==> src/rtl/alu_rr_scheduler.sv <==
// Round-robin front end that shares one pipelined 16-bit ALU among NREQ requesters.
// Divide-by-zero is answered locally; every other op is launched and its result is collected LAT edges later.
`timescale 1ns/1ps
module alu_rr_scheduler #(
    parameter int NREQ = 4,
    parameter int LAT  = 4,
    parameter int IDW  = 2
) (
    input  logic                 c,
    input  logic                 r,
    input  logic [NREQ-1:0]      req_valid,
    output logic [NREQ-1:0]      req_ready,
    input  logic [4*NREQ-1:0]    req_op,
    input  logic [16*NREQ-1:0]   req_x,
    input  logic [16*NREQ-1:0]   req_y,
    output logic [3:0]           alu_s,
    output logic [15:0]          alu_x,
    output logic [15:0]          alu_y,
    input  logic [31:0]          alu_z,
    output logic                 rsp_valid,
    input  logic                 rsp_ready,
    output logic [IDW-1:0]       rsp_id,
    output logic [31:0]          rsp_data,
    output logic                 rsp_err,
    output logic                 busy
);

    localparam int CW = (LAT > 1) ? $clog2(LAT) : 1;

    typedef enum logic [1:0] {
        IDLE = 2'd0,
        EXEC = 2'd1,
        RESP = 2'd2
    } state_t;

    state_t          state_q, state_d;
    logic [IDW-1:0]  ptr_q, ptr_d;
    logic [CW-1:0]   cnt_q, cnt_d;
    logic [3:0]      alu_s_q, alu_s_d;
    logic [15:0]     alu_x_q, alu_x_d;
    logic [15:0]     alu_y_q, alu_y_d;
    logic            rsp_valid_q, rsp_valid_d;
    logic [IDW-1:0]  rsp_id_q, rsp_id_d;
    logic [31:0]     rsp_data_q, rsp_data_d;
    logic            rsp_err_q, rsp_err_d;
    logic            busy_q, busy_d;

    logic [2*NREQ-1:0] dbl_s;
    logic [NREQ-1:0]   rot_s;
    logic              found_s;
    logic [IDW-1:0]    off_s;
    logic [IDW:0]      sum_s;
    logic [IDW-1:0]    win_s;
    logic [IDW-1:0]    nxt_ptr_s;
    logic [3:0]        op_s;
    logic [15:0]       x_s;
    logic [15:0]       y_s;
    logic              div0_s;

    // Rotating the valid vector by ptr turns the round-robin search into a plain lowest-index search.
    assign dbl_s = {req_valid, req_valid} >> ptr_q;
    assign rot_s = dbl_s[NREQ-1:0];

    // Lowest set bit of the rotated vector; walking downwards lets the smallest offset win.
    always_comb begin
        found_s = 1'b0;
        off_s   = '0;
        for (int k = NREQ - 1; k >= 0; k--) begin
            off_s   = rot_s[k] ? IDW'(k) : off_s;
            found_s = found_s | rot_s[k];
        end
    end

    assign sum_s     = {1'b0, ptr_q} + {1'b0, off_s};
    assign win_s     = (sum_s >= (IDW+1)'(NREQ)) ? IDW'(sum_s - (IDW+1)'(NREQ)) : sum_s[IDW-1:0];
    assign nxt_ptr_s = (win_s == IDW'(NREQ - 1)) ? '0 : win_s + IDW'(1);

    // Operand mux for the current winner.
    always_comb begin
        op_s = 4'd0;
        x_s  = 16'd0;
        y_s  = 16'd0;
        for (int i = 0; i < NREQ; i++) begin
            op_s = (win_s == IDW'(i)) ? req_op[4*i +: 4]  : op_s;
            x_s  = (win_s == IDW'(i)) ? req_x[16*i +: 16] : x_s;
            y_s  = (win_s == IDW'(i)) ? req_y[16*i +: 16] : y_s;
        end
    end

    assign div0_s    = (op_s == 4'd3) && (y_s == 16'd0);
    assign req_ready = (r && (state_q == IDLE) && found_s) ? ({{(NREQ-1){1'b0}}, 1'b1} << win_s) : '0;

    // Next-state and next-output logic for the IDLE/EXEC/RESP sequence.
    always_comb begin
        state_d     = state_q;
        ptr_d       = ptr_q;
        cnt_d       = cnt_q;
        alu_s_d     = alu_s_q;
        alu_x_d     = alu_x_q;
        alu_y_d     = alu_y_q;
        rsp_valid_d = rsp_valid_q;
        rsp_id_d    = rsp_id_q;
        rsp_data_d  = rsp_data_q;
        rsp_err_d   = rsp_err_q;
        case (state_q)
            IDLE: begin
                if (found_s) begin
                    ptr_d    = nxt_ptr_s;
                    rsp_id_d = win_s;
                    if (div0_s) begin
                        rsp_err_d   = 1'b1;
                        rsp_data_d  = 32'd0;
                        rsp_valid_d = 1'b1;
                        state_d     = RESP;
                    end else begin
                        alu_s_d = op_s;
                        alu_x_d = x_s;
                        alu_y_d = y_s;
                        cnt_d   = CW'(LAT - 1);
                        state_d = EXEC;
                    end
                end else begin
                    state_d = IDLE;
                end
            end
            EXEC: begin
                if (cnt_q == '0) begin
                    rsp_data_d  = alu_z;
                    rsp_err_d   = 1'b0;
                    rsp_valid_d = 1'b1;
                    state_d     = RESP;
                end else begin
                    cnt_d = cnt_q - CW'(1);
                end
            end
            RESP: begin
                if (rsp_ready) begin
                    rsp_valid_d = 1'b0;
                    state_d     = IDLE;
                end else begin
                    state_d = RESP;
                end
            end
            default: begin
                state_d = IDLE;
            end
        endcase
        busy_d = (state_d != IDLE);
    end

    // State and output registers; everything clears with the ALU on r.
    always_ff @(negedge c or negedge r) begin
        if (!r) begin
            state_q     <= IDLE;
            ptr_q       <= '0;
            cnt_q       <= '0;
            alu_s_q     <= 4'd0;
            alu_x_q     <= 16'd0;
            alu_y_q     <= 16'd0;
            rsp_valid_q <= 1'b0;
            rsp_id_q    <= '0;
            rsp_data_q  <= 32'd0;
            rsp_err_q   <= 1'b0;
            busy_q      <= 1'b0;
        end else begin
            state_q     <= state_d;
            ptr_q       <= ptr_d;
            cnt_q       <= cnt_d;
            alu_s_q     <= alu_s_d;
            alu_x_q     <= alu_x_d;
            alu_y_q     <= alu_y_d;
            rsp_valid_q <= rsp_valid_d;
            rsp_id_q    <= rsp_id_d;
            rsp_data_q  <= rsp_data_d;
            rsp_err_q   <= rsp_err_d;
            busy_q      <= busy_d;
        end
    end

    assign alu_s     = alu_s_q;
    assign alu_x     = alu_x_q;
    assign alu_y     = alu_y_q;
    assign rsp_valid = rsp_valid_q;
    assign rsp_id    = rsp_id_q;
    assign rsp_data  = rsp_data_q;
    assign rsp_err   = rsp_err_q;
    assign busy      = busy_q;

endmodule

==> config.mk <==
export PLATFORM = asap7
export DESIGN_NAME = alu_rr_scheduler
export DESIGN_NICKNAME = d
export VERILOG_FILES = /design/src/rtl/alu_rr_scheduler.sv
export SDC_FILE = /design/constraint.sdc
export NUM_CORES = 1
export LEC_CHECK = 0
export BUFFER_PORTS_ARGS = -buffer_cell BUFx4_ASAP7_75t_R
export CELL_PAD_IN_SITES_DETAIL_PLACEMENT = 0
export CELL_PAD_IN_SITES_GLOBAL_PLACEMENT = 1
export CORE_MARGIN = 1
export CORE_UTILIZATION = 40
export CORNER = TC
export CTS_CLUSTER_DIAMETER = 20
export DETAILED_ROUTE_END_ITERATION = 16
export GPL_TIMING_DRIVEN = 0
export HOLD_SLACK_MARGIN = 2.0
export PLACE_DENSITY = 0.93
export SYNTH_ARGS = -nofsm -noshare
export SYNTH_HDL_FRONTEND = slang
export SYNTH_SLANG_ARGS = --single-unit
export TNS_END_PERCENT = 30
==> constraint.sdc <==
# times in ps, capacitances in fF
create_clock -name c -period 690 [get_ports c]
set_input_delay 103.5 -clock c [delete_from_list [all_inputs] [get_ports c]]
set_output_delay 103.5 -clock c [all_outputs]
set_load 5 [all_outputs]
==> qor.csv, run 1 <==
metric;value;unit
status;complete, but fails checks;
violations;setup timing;
wl_m3;1120;microns
ys_seq_elements;79;
critical_path_required;405;ps
firstDrtPassIters;4;
clockBufferDepth;2;
ir_drop;2.692;mV
netSwitchingFraction;42.95;%
tightest_slew;263.1;ps
slew_headroom;17.80;%
yosys.area.top_type_share;41.20;%
final-setup-viol-count;78;
ys_seq_area_share;41.20;%
m4_length;380;microns
r2r_cells;16;
drive_above_1_share;47.13;%
grt_pass1_vias;7303;
crit_start;req_valid[0];
fin_area;117.8;sq um
wire_per_inst;2.225;microns
seq_area;29.95;sq um
clkTransAtPathRegs;13;ps
post-place-ws;-197.7;ps
dieHeight;15.48;microns
ff2ff_setup_slack;186;ps
combPwrFrac;64.4;%
cts.sinks;79;
dieArea;239.6;sq um
ant_nets;0;
r2r-start;ptr_q[0];
leakagePower;98.66;nW
post_dp_cell_area;105.9;sq um
drc;0;
fill_cells;1021;
wl_m2;752;microns
numCtsBuffers;9;
p_int;0.0006828;W
drv_cap;0;
cts_tree;done;
yosys-top-cells-area;DFFASRHQNx1, AO221x1, AND3x1;
powerDensity;10160;nW/um^2
fin_nets;1171;
area_growth;62.09;%
drt-total-wl;2427;microns
synth_cell_types;36;
syn_avg_cell_area;0.1395;sq um
num_rows;49;
gp_congestion;0.5797;
vias;7521;
start_util;40.86;%
hp-class;reg2reg;
hold_end;rsp_id[0];
synth_cells;521;
p_seq_share;22.1;%
core-area;177.9;sq um
min_path_cells;1;
via_per_inst;6.894;
insertedDiodeCount;0;
rsz0062_at_grt;yes;
grt_first_pass_wirelength;3691;microns
clk_latency;83;ps
ioPinCount;260;
synth_area_leader_cell;DFFASRHQNx1;
netlist_area;72.68;sq um
crit_fanout;10;
clkPwrFrac;13.5;%
fin_skew;7.351;ps
root_buffer;BUFx4;
multiInputGateArea;35.34;sq um
ys.warnings.count;1;
grt_remaining_overflow;0;
dieWidth;15.48;microns
reg2reg_to;rsp_data[21];
track_usage;12.05;%
io_buffer_count;257;
finalMaxSlewViolations;0;
worstHoldStart;rsp_id[0];
startpoint_type;primary input;
fin_ws;-117.2;ps
crit_path_end_kind;flip-flop;
hold_buffers;0;
grt_max_degree;84;
hpwl;1881;microns
hold_viol_final;0;
cp.arrival;522;ps
switching_power;0.0005142;W
criticalPathCategory;in2reg;
cts_max_level;3;
drt-initial-drc-count;178;
==> metrics by stage <==
| stage | hold WS [ps] | cells | utilization (%) | power, W | setup TNS (ps) |
|---|---|---|---|---|---|
| after global placement | 56.99 | 954 | 59.54 | 0.0009806 | -13804 |
| after floorplan | 54.89 | 599 | - | 0.0007866 | -8759 |
| after CTS | 56.91 | 1089 | 66.01 | 0.001191 | -7040 |
| final | 57.61 | 1091 | 66.22 | 0.001197 | -8077 |
| after global routing | 58.51 | 1091 | 66.22 | 0.001239 | -8251 |
| after detailed placement | 57.23 | 954 | 59.54 | 0.0009886 | -14172 |
==> registers in the layout (all words and copies together), names as in the netlist, 2 cells and up <==
register and cells:
rsp_id 2, rsp_data 32, ptr_q 2, alu_x 16
state_q 2, cnt_q 2, alu_s 4, alu_y 16
==> cell type report <==
| class | instances | share of cell area (%) |
|---|---|---|
| Clock buffer | 11 | 1.324 |
| Sequential cell | 79 | 25.42 |
| Buffer | 41 | 4.975 |
| Inverter | 81 | 3.082 |
| Multi-Input combinational cell | 318 | 30.00 |
| Timing Repair Buffer | 300 | 26.10 |
| Tap cell | 98 | 2.426 |
| Clock inverter | 84 | 3.738 |
| Tie cell | 79 | 2.933 |
==> synthesized netlist by cell type (all sizes together) <==
cell	instances
AND2	27
AO222	2
NOR2	3
AO211	2
NOR3	2
OA21	24
OAI21	8
AOI21	30
INV	82
OR3	12
AOI22	7
OR2	2
AO32	2
OA211	9
AOI221	8
AO221	32
OR4	1
DFFASRHQN	79
AND3	43
NAND2	15
OA22	2
AO21	59
AND4	6
TIEHI	1
BUF	41
AO22	18
AND5	4
==> metal layers <==
layer	GRT usage [%]	part of all wire (%)
M7	0	0
M6	0	0
M5	6.167	7.1
M4	6.847	16
M3	22.76	46
M2	23.84	31
==> cell usage in the layout (no fill, tap or decap), types with 30 or more instances in the layout <==
cell type	count
AO221x1	32
AND3x1	42
BUFx4	262
INVx1	158
AO21x2	33
BUFx3	38
AOI21x1	30
TIEHIx1	79
BUFx6f	31
DFFASRHQNx1	79
==> critical path: stages <==
cell and delay (ps):
BUFx4 22, BUFx12f 19, AOI21x1 14, BUFx3 23, NAND2x1 13, AOI22x1 18, BUFx6f 23, BUFx3 27
AO22x1 32, AOI221x1 28, AND4x1 37, AND4x2 42, AO21x2 42, BUFx6f 28, AND3x1 25, AO21x2 17
==> timing repair <==
action | 4_1_cts | 5_1_grt
cloned | 3 | 1
gates resized for setup | 55 | 6
setup buffers | 38 | 1
endpoints found under the setup margin | 78 | 78
pin swaps | 18 | 3
==> power by group through the flow <==
stage	registers, W	logic, W	clock network [W]
after floorplan	0.000263	0.000497	0.0000263
after global placement	0.000266	0.000688	0.0000263
after detailed placement	0.000268	0.000695	0.0000263
after CTS	0.000265	0.000765	0.000161
after global routing	0.000268	0.000796	0.000174
final	0.000264	0.000771	0.000161
==> how the worst max path moves through the flow <==
stage,endpoint,slack [ps],cells after the start
after detailed placement,alu_y[2],-198,14
after CTS,req_ready[1],-107,9
after global placement,alu_y[14],-192,14
after global routing,req_ready[3],-121,9
final,rsp_data[21],-117,16
after floorplan,alu_y[11],-121,14
==> cell families after synthesis <==
kind of cell | Yosys count | share of synthesized area [%]
AOI/OAI and AO/OA | 203 | 33.86
buffers and inverters | 123 | 10.43
and+or+nand+nor | 115 | 14.44
DFF | 79 | 41.20
other | 1 | 0.06018
No activity file was read; power rests on OpenSTA's default activity.
==> inputs of run 2 (changes only) <==
--- a/config.mk
+++ b/config.mk
@@ -6,11 +6,13 @@
 export NUM_CORES = 1
 export LEC_CHECK = 0
 export BUFFER_PORTS_ARGS = -buffer_cell BUFx4_ASAP7_75t_R
+export CAP_MARGIN = 20
 export CELL_PAD_IN_SITES_DETAIL_PLACEMENT = 0
 export CELL_PAD_IN_SITES_GLOBAL_PLACEMENT = 1
 export CORE_MARGIN = 1
 export CORE_UTILIZATION = 40
 export CORNER = TC
+export CTS_BUF_LIST = BUFx8_ASAP7_75t_R BUFx16f_ASAP7_75t_R
 export CTS_CLUSTER_DIAMETER = 20
 export DETAILED_ROUTE_END_ITERATION = 16
 export GPL_TIMING_DRIVEN = 0
==> qor.csv, run 2 (synthesis results as in run 1) <==
metric;value;unit;change
ff2ff_setup_slack;186;ps;about the same
vias;7746;;was 7521
multiInputGateArea;35.59;sq um;was 35.34 sq um
root_buffer;BUFx8;;was BUFx4
hpwl;1881;microns;unchanged
r2r-start;ptr_q[0];;unchanged
critical_path_required;392;ps;was 405 ps
dieWidth;15.48;microns;unchanged
cts_max_level;3;;unchanged
via_per_inst;6.910;;was 6.894
fin_ws;-117.1;ps;was -117.2 ps
setup.worst_path.end;rsp_data[27];;was rsp_data[21]
gp_congestion;0.5797;;unchanged
powerDensity;10220;nW/um^2;was 10160 nW/um^2
grt_pass1_vias;7320;;was 7303
drc;0;;unchanged
cp.arrival;509;ps;was 522 ps
ant_nets;0;;unchanged
largest_register_ffs;32;;unchanged
cts.sinks;79;;unchanged
drt-total-wl;2500;microns;was 2427 microns
leakagePower;104.7;nW;was 98.66 nW
status;complete, but fails checks;;unchanged
area_growth;67.96;%;was 62.09%
final-setup-viol-count;78;;unchanged
final_cell_mix;BUFx4, INVx1, DFFASRHQNx1, TIEHIx1, BUFx3;;was BUFx4, INVx1, DFFASRHQNx1, TIEHIx1, AND3x1
worstHoldStart;rsp_id[0];;unchanged
clk_latency;70;ps;was 83 ps
grt_first_pass_wirelength;3691;microns;unchanged
fin_nets;1201;;was 1171
dp.cells;954;;unchanged
reg2reg_to;rsp_data[27];;was rsp_data[21]
seq_area;29.95;sq um;unchanged
numCtsBuffers;9;;unchanged
crit_start;req_valid[0];;unchanged
track_usage;12.04;%;was 12.05%
ir_drop;2.916;mV;was 2.692 mV
tightest_slew;211.1;ps;was 263.1 ps
fill_cells;950;;was 1021
drive_above_1_share;48.88;%;was 47.13%
clockBufferDepth;2;;unchanged
firstDrtPassIters;4;;unchanged
wl_m2;757;microns;was 752 microns
violations;setup timing;;unchanged
insertedDiodeCount;0;;unchanged
wl_m3;1156;microns;was 1120 microns
slew_headroom;34.02;%;was 17.80%
clkTransAtPathRegs;10;ps;was 13 ps
finalMaxSlewViolations;0;;unchanged
criticalPathCategory;in2reg;;unchanged
io_buffer_count;257;;unchanged
crit_path_end_kind;flip-flop;;unchanged
fin_skew;5.836;ps;was 7.351 ps
dieArea;239.6;sq um;unchanged
hold_viol_final;0;;unchanged
dieHeight;15.48;microns;unchanged
fin_cells;1121;;was 1091
startpoint_type;primary input;;unchanged
wire_per_inst;2.230;microns;was 2.225 microns
drt-initial-drc-count;183;;was 178
ioPinCount;260;;unchanged
grt_remaining_overflow;0;;unchanged
fin_tns_setup;-8009;ps;was -8077 ps
rsz0062_at_grt;yes;;unchanged
r2r_cells;15;;was 16
cts_tree;done;;unchanged
hp-class;reg2reg;;unchanged
start_util;40.86;%;unchanged
grt_max_degree;84;;unchanged
m4_length;403;microns;was 380 microns
drv_cap;0;;unchanged
crit_fanout;7;;was 10
core-area;177.9;sq um;unchanged
num_rows;49;;unchanged
hold_slack;57.63;ps;was 57.61 ps
total_power;0.001248;W;was 0.001197 W
layout_commonest_cell;BUFx4;;unchanged
## run 2: cell count changes in the layout (fill, tap and decap cells not counted), sizes merged
cell / change
BUF: +29
INV: +1
## run 2: worst max-delay path, stage by stage
cell and delay (ps):
BUFx12f 14, BUFx12f 17, OR3x1 29, AO21x1 23
AOI22x1 24, BUFx6f 24, BUFx6f 17, AO22x2 23
AO211x2 28, AND5x1 42, AND4x2 43, AO21x2 37
BUFx2 34, AND3x1 28, AO21x2 17
## run 2: per-stage QoR
stage	setup slack (ps)	cell area (sq um)	util [%]
global route	-119.6	122.1	68.63
floorplan	-121.3	76.84	-
CTS	-111.9	117.6	66.13
global placement	-191.8	105.9	59.54
detailed placement	-197.7	105.9	59.54
finish	-117.1	122.1	68.63
## run 2: worst min path at each step
stage / cells past startpoint / endpoint
floorplan: 1 / rsp_id[0]
global placement: 1 / rsp_id[0]
detailed placement: 1 / rsp_id[0]
CTS: 1 / rsp_id[0]
global route: 1 / rsp_id[0]
finish: 1 / rsp_id[0]
## run 2: report_power, final
part / total [W] / leakage, nW / switching, W / internal, W
Clock: 0.000173 / 5.40 / 0.0000944 / 0.0000787
Combinational: 0.000810 / 85.4 / 0.000402 / 0.000408
Sequential: 0.000265 / 13.8 / 0.0000289 / 0.000236
## run 2: what timing repair did
action                                  4_1_cts  5_1_grt
pin swaps                                    13       40
setup buffers                                37       27
hold buffers                                  0        0
resized for setup                            47       37
hold endpoints to repair                      0        0
cloned                                        5        4
endpoints found under the setup margin       78       78
## run 2: layout make-up
type                            count  area share (%)
Buffer                             41           5.112
Tie cell                           79           2.831
Timing Repair Buffer              330           27.85
Multi-Input combinational cell    318           29.15
Clock buffer                       10           1.553
Clock inverter                     85           3.655
Tap cell                           98           2.341
Inverter                           81           2.974
Sequential cell                    79           24.53
## run 2: layer usage
metal | up-vias | track usage, % | share of wire, %
M1 | 2770 | - | -
M2 | 3936 | 23.56 | 30
M3 | 844 | 22.62 | 46
M4 | 196 | 7.124 | 16
M5 | 0 | 6.371 | 7.3
M6 | 0 | 0 | 0
M7 | - | 0 | 0
==> inputs of run 3 (changes only) <==
--- a/config.mk
+++ b/config.mk
@@ -18,6 +18,7 @@
 export GPL_TIMING_DRIVEN = 0
 export HOLD_SLACK_MARGIN = 2.0
 export PLACE_DENSITY = 0.93
+export REMOVE_ABC_BUFFERS = 1
 export SYNTH_ARGS = -nofsm -noshare
 export SYNTH_HDL_FRONTEND = slang
 export SYNTH_SLANG_ARGS = --single-unit
==> qor.csv, run 3 (synthesis results as in run 1) <==
metric;value;unit;change
criticalPathCategory;reg2out;;was in2reg
clkPwrFrac;13.2;%;was 13.9%
wl_m3;1249;microns;was 1156 microns
io_buffer_count;259;;was 257
start_util;40.86;%;unchanged
critPathBufInv;3;;was 5
violations;setup timing;;unchanged
firstDrtPassIters;4;;unchanged
hold_viol_final;0;;unchanged
fill_cells;919;;was 950
vias;7831;;was 7746
m4_length;479;microns;was 403 microns
clk_latency;70;ps;about the same
combPwrFrac;64.3;%;was 64.9%
leakagePower;95.38;nW;was 104.7 nW
fin_nets;1169;;was 1201
dieHeight;15.48;microns;unchanged
numCtsBuffers;9;;unchanged
ioPinCount;260;;unchanged
p_int;0.0006581;W;was 0.0007227 W
crit_fanout;5;;was 7
multiInputGateArea;38.27;sq um;was 35.59 sq um
gp_congestion;0.5747;;was 0.5797
max_stage_delay;78;ps;was 43 ps
core-area;177.9;sq um;unchanged
track_usage;13.24;%;was 12.04%
tightest_slew;212.1;ps;was 211.1 ps
area_growth;61.30;%;was 67.96%
largest_register_ffs;32;;unchanged
grt_remaining_overflow;0;;unchanged
wl_m2;811;microns;was 757 microns
cp.arrival;672;ps;was 509 ps
root_buffer;BUFx8;;unchanged
powerDensity;10090;nW/um^2;was 10220 nW/um^2
crit_family;flip-flops;;was compound AO/OA/AOI/OAI gates
final-setup-viol-count;78;;unchanged
finalMaxSlewViolations;0;;unchanged
clockBufferDepth;2;;unchanged
fin_util;65.90;%;was 68.63%
p_seq_share;22.5;%;was 21.3%
drt-total-wl;2712;microns;was 2500 microns
fin_ws;-85.55;ps;was -117.1 ps
drv_cap;0;;unchanged
grt_first_pass_wirelength;3965;microns;was 3691 microns
switching_power;0.0005246;W;was 0.0005251 W
final_cell_mix;BUFx4, INVx1, DFFASRHQNx1, TIEHIx1, AO21x2;;was BUFx4, INVx1, DFFASRHQNx1, TIEHIx1, BUFx3
drive_above_1_share;46.77;%;was 48.88%
hpwl;1657;microns;was 1881 microns
hp-class;reg2reg;;unchanged
ant_nets;0;;unchanged
wire_per_inst;2.493;microns;was 2.230 microns
fin_skew;5.453;ps;was 5.836 ps
seq_area;29.95;sq um;unchanged
dieWidth;15.48;microns;unchanged
slew_headroom;33.71;%;was 34.02%
cts_tree;done;;unchanged
fin_tns_setup;-5955;ps;was -8009 ps
dieArea;239.6;sq um;unchanged
drc;0;;unchanged
insertedDiodeCount;0;;unchanged
crit_slowest_cell;DFFASRHQNx1;;was AND4x2
grt_max_degree;84;;unchanged
ir_drop;2.994;mV;was 2.916 mV
cts.sinks;79;;unchanged
startpoint_type;flip-flop;;was primary input
layout_commonest_cell;BUFx4;;unchanged
status;complete, but fails checks;;unchanged
crit_path_end_kind;primary output;;was flip-flop
num_rows;49;;unchanged
netSwitchingFraction;44.35;%;was 42.08%
grt_pass1_vias;7499;;was 7320
critical_path_required;587;ps;was 392 ps
total_power;0.001183;W;was 0.001248 W
cp_cell_sequence;INVx2 -> BUFx3 -> OR3x2 -> AOI22x1 -> AND3x1 -> BUFx4;;was BUFx12f -> BUFx12f -> OR3x1 -> AO21x1 -> AOI22x1 -> BUFx6f -> BUFx6f -> AO22x2 -> AO211x2 -> AND5x1 -> AND4x2 -> AO21x2 -> BUFx2 -> AND3x1 -> AO21x2
cts_max_level;3;;unchanged
drt-initial-drc-count;175;;was 183
via_per_inst;7.198;;was 6.910
clkTransAtPathRegs;12;ps;was 10 ps
rsz0062_at_grt;yes;;unchanged
-- run 3: cell count changes in the layout (fill, tap and decap cells not counted), sizes merged, moves of 3 or more --
cell	before	now
AOI22	7	10
NOR2	3	7
AO21	59	71
BUF	381	326
-- run 3: worst paths after layout --
kind | cells past startpoint | to | startpoint | slack, ps
setup / recovery | 6 | req_ready[1] | ptr_q[1] | -86
hold / removal | 1 | rsp_id[0] | rsp_id[0] | 58
setup reg to reg | 11 | rsp_data[28] | ptr_q[1] | 206
hold reg to reg | 1 | rsp_id[0] | rsp_id[0] | 58
max in group asynchronous | 1 | alu_x[10] | r | 220
min in group asynchronous | 1 | rsp_data[3] | r | 416
-- run 3: layout make-up --
cell class,count,area share [%]
Clock inverter,85,3.482
Multi-Input combinational cell,340,32.65
Tap cell,98,2.438
Sequential cell,79,25.54
Clock buffer,9,1.343
Timing Repair Buffer,317,28.53
Tie cell,79,2.947
Inverter,81,3.072
-- run 3: what timing repair did --
action                     in CTS  in global routing
pin swaps                      36                 28
setup buffers                  38                 18
hold buffers                    0                  0
setup endpoints to repair      79                 78
gates resized for setup        53                  7
cloned                         21                  2
-- run 3: per-stage QoR --
stage / setup WS (ps) / cells / cell area [sq um] / hold slack (ps)
6_report: -85.55 / 1088 / 117.2 / 57.68
5_1_grt: -90.10 / 1088 / 117.2 / 58.71
4_1_cts: -80.74 / 1068 / 115.1 / 57.28
3_5_place_dp: -337.9 / 916 / 101.6 / 59.00
3_3_place_gp: -331.2 / 915 / 101.4 / 56.71
2_1_floorplan: -216.6 / 558 / 72.14 / 54.90
-- run 3: power groups by stage --
stage / registers, W / logic, W / clock network [W]
after floorplan: 0.000266 / 0.000448 / 0.0000263
after global placement: 0.000270 / 0.000638 / 0.0000263
after detailed placement: 0.000272 / 0.000645 / 0.0000263
after CTS: 0.000266 / 0.000734 / 0.000156
after global routing: 0.000269 / 0.000782 / 0.000169
final: 0.000266 / 0.000760 / 0.000156
-- run 3: worst reg2reg max path: stages, from the launching register on --
cell and delay, ps:
DFFASRHQNx1 78, BUFx3 34, AOI21x1 12, AO21x1 28, AO32x2 50, AO222x2 48, AOI21x1 20, AND5x1 50
AND4x2 52, AO21x2 40, AND3x1 32, AO21x2 18
-- run 3: per-layer routing --
layer	vias to the layer above	GRT usage, %	part of all wire (%)
M1	2750	-	-
M2	4049	25.52	30
M3	850	25.06	46
M4	180	9.064	18
M5	2	5.879	6.3
M6	0	0	0
M7	-	0	0
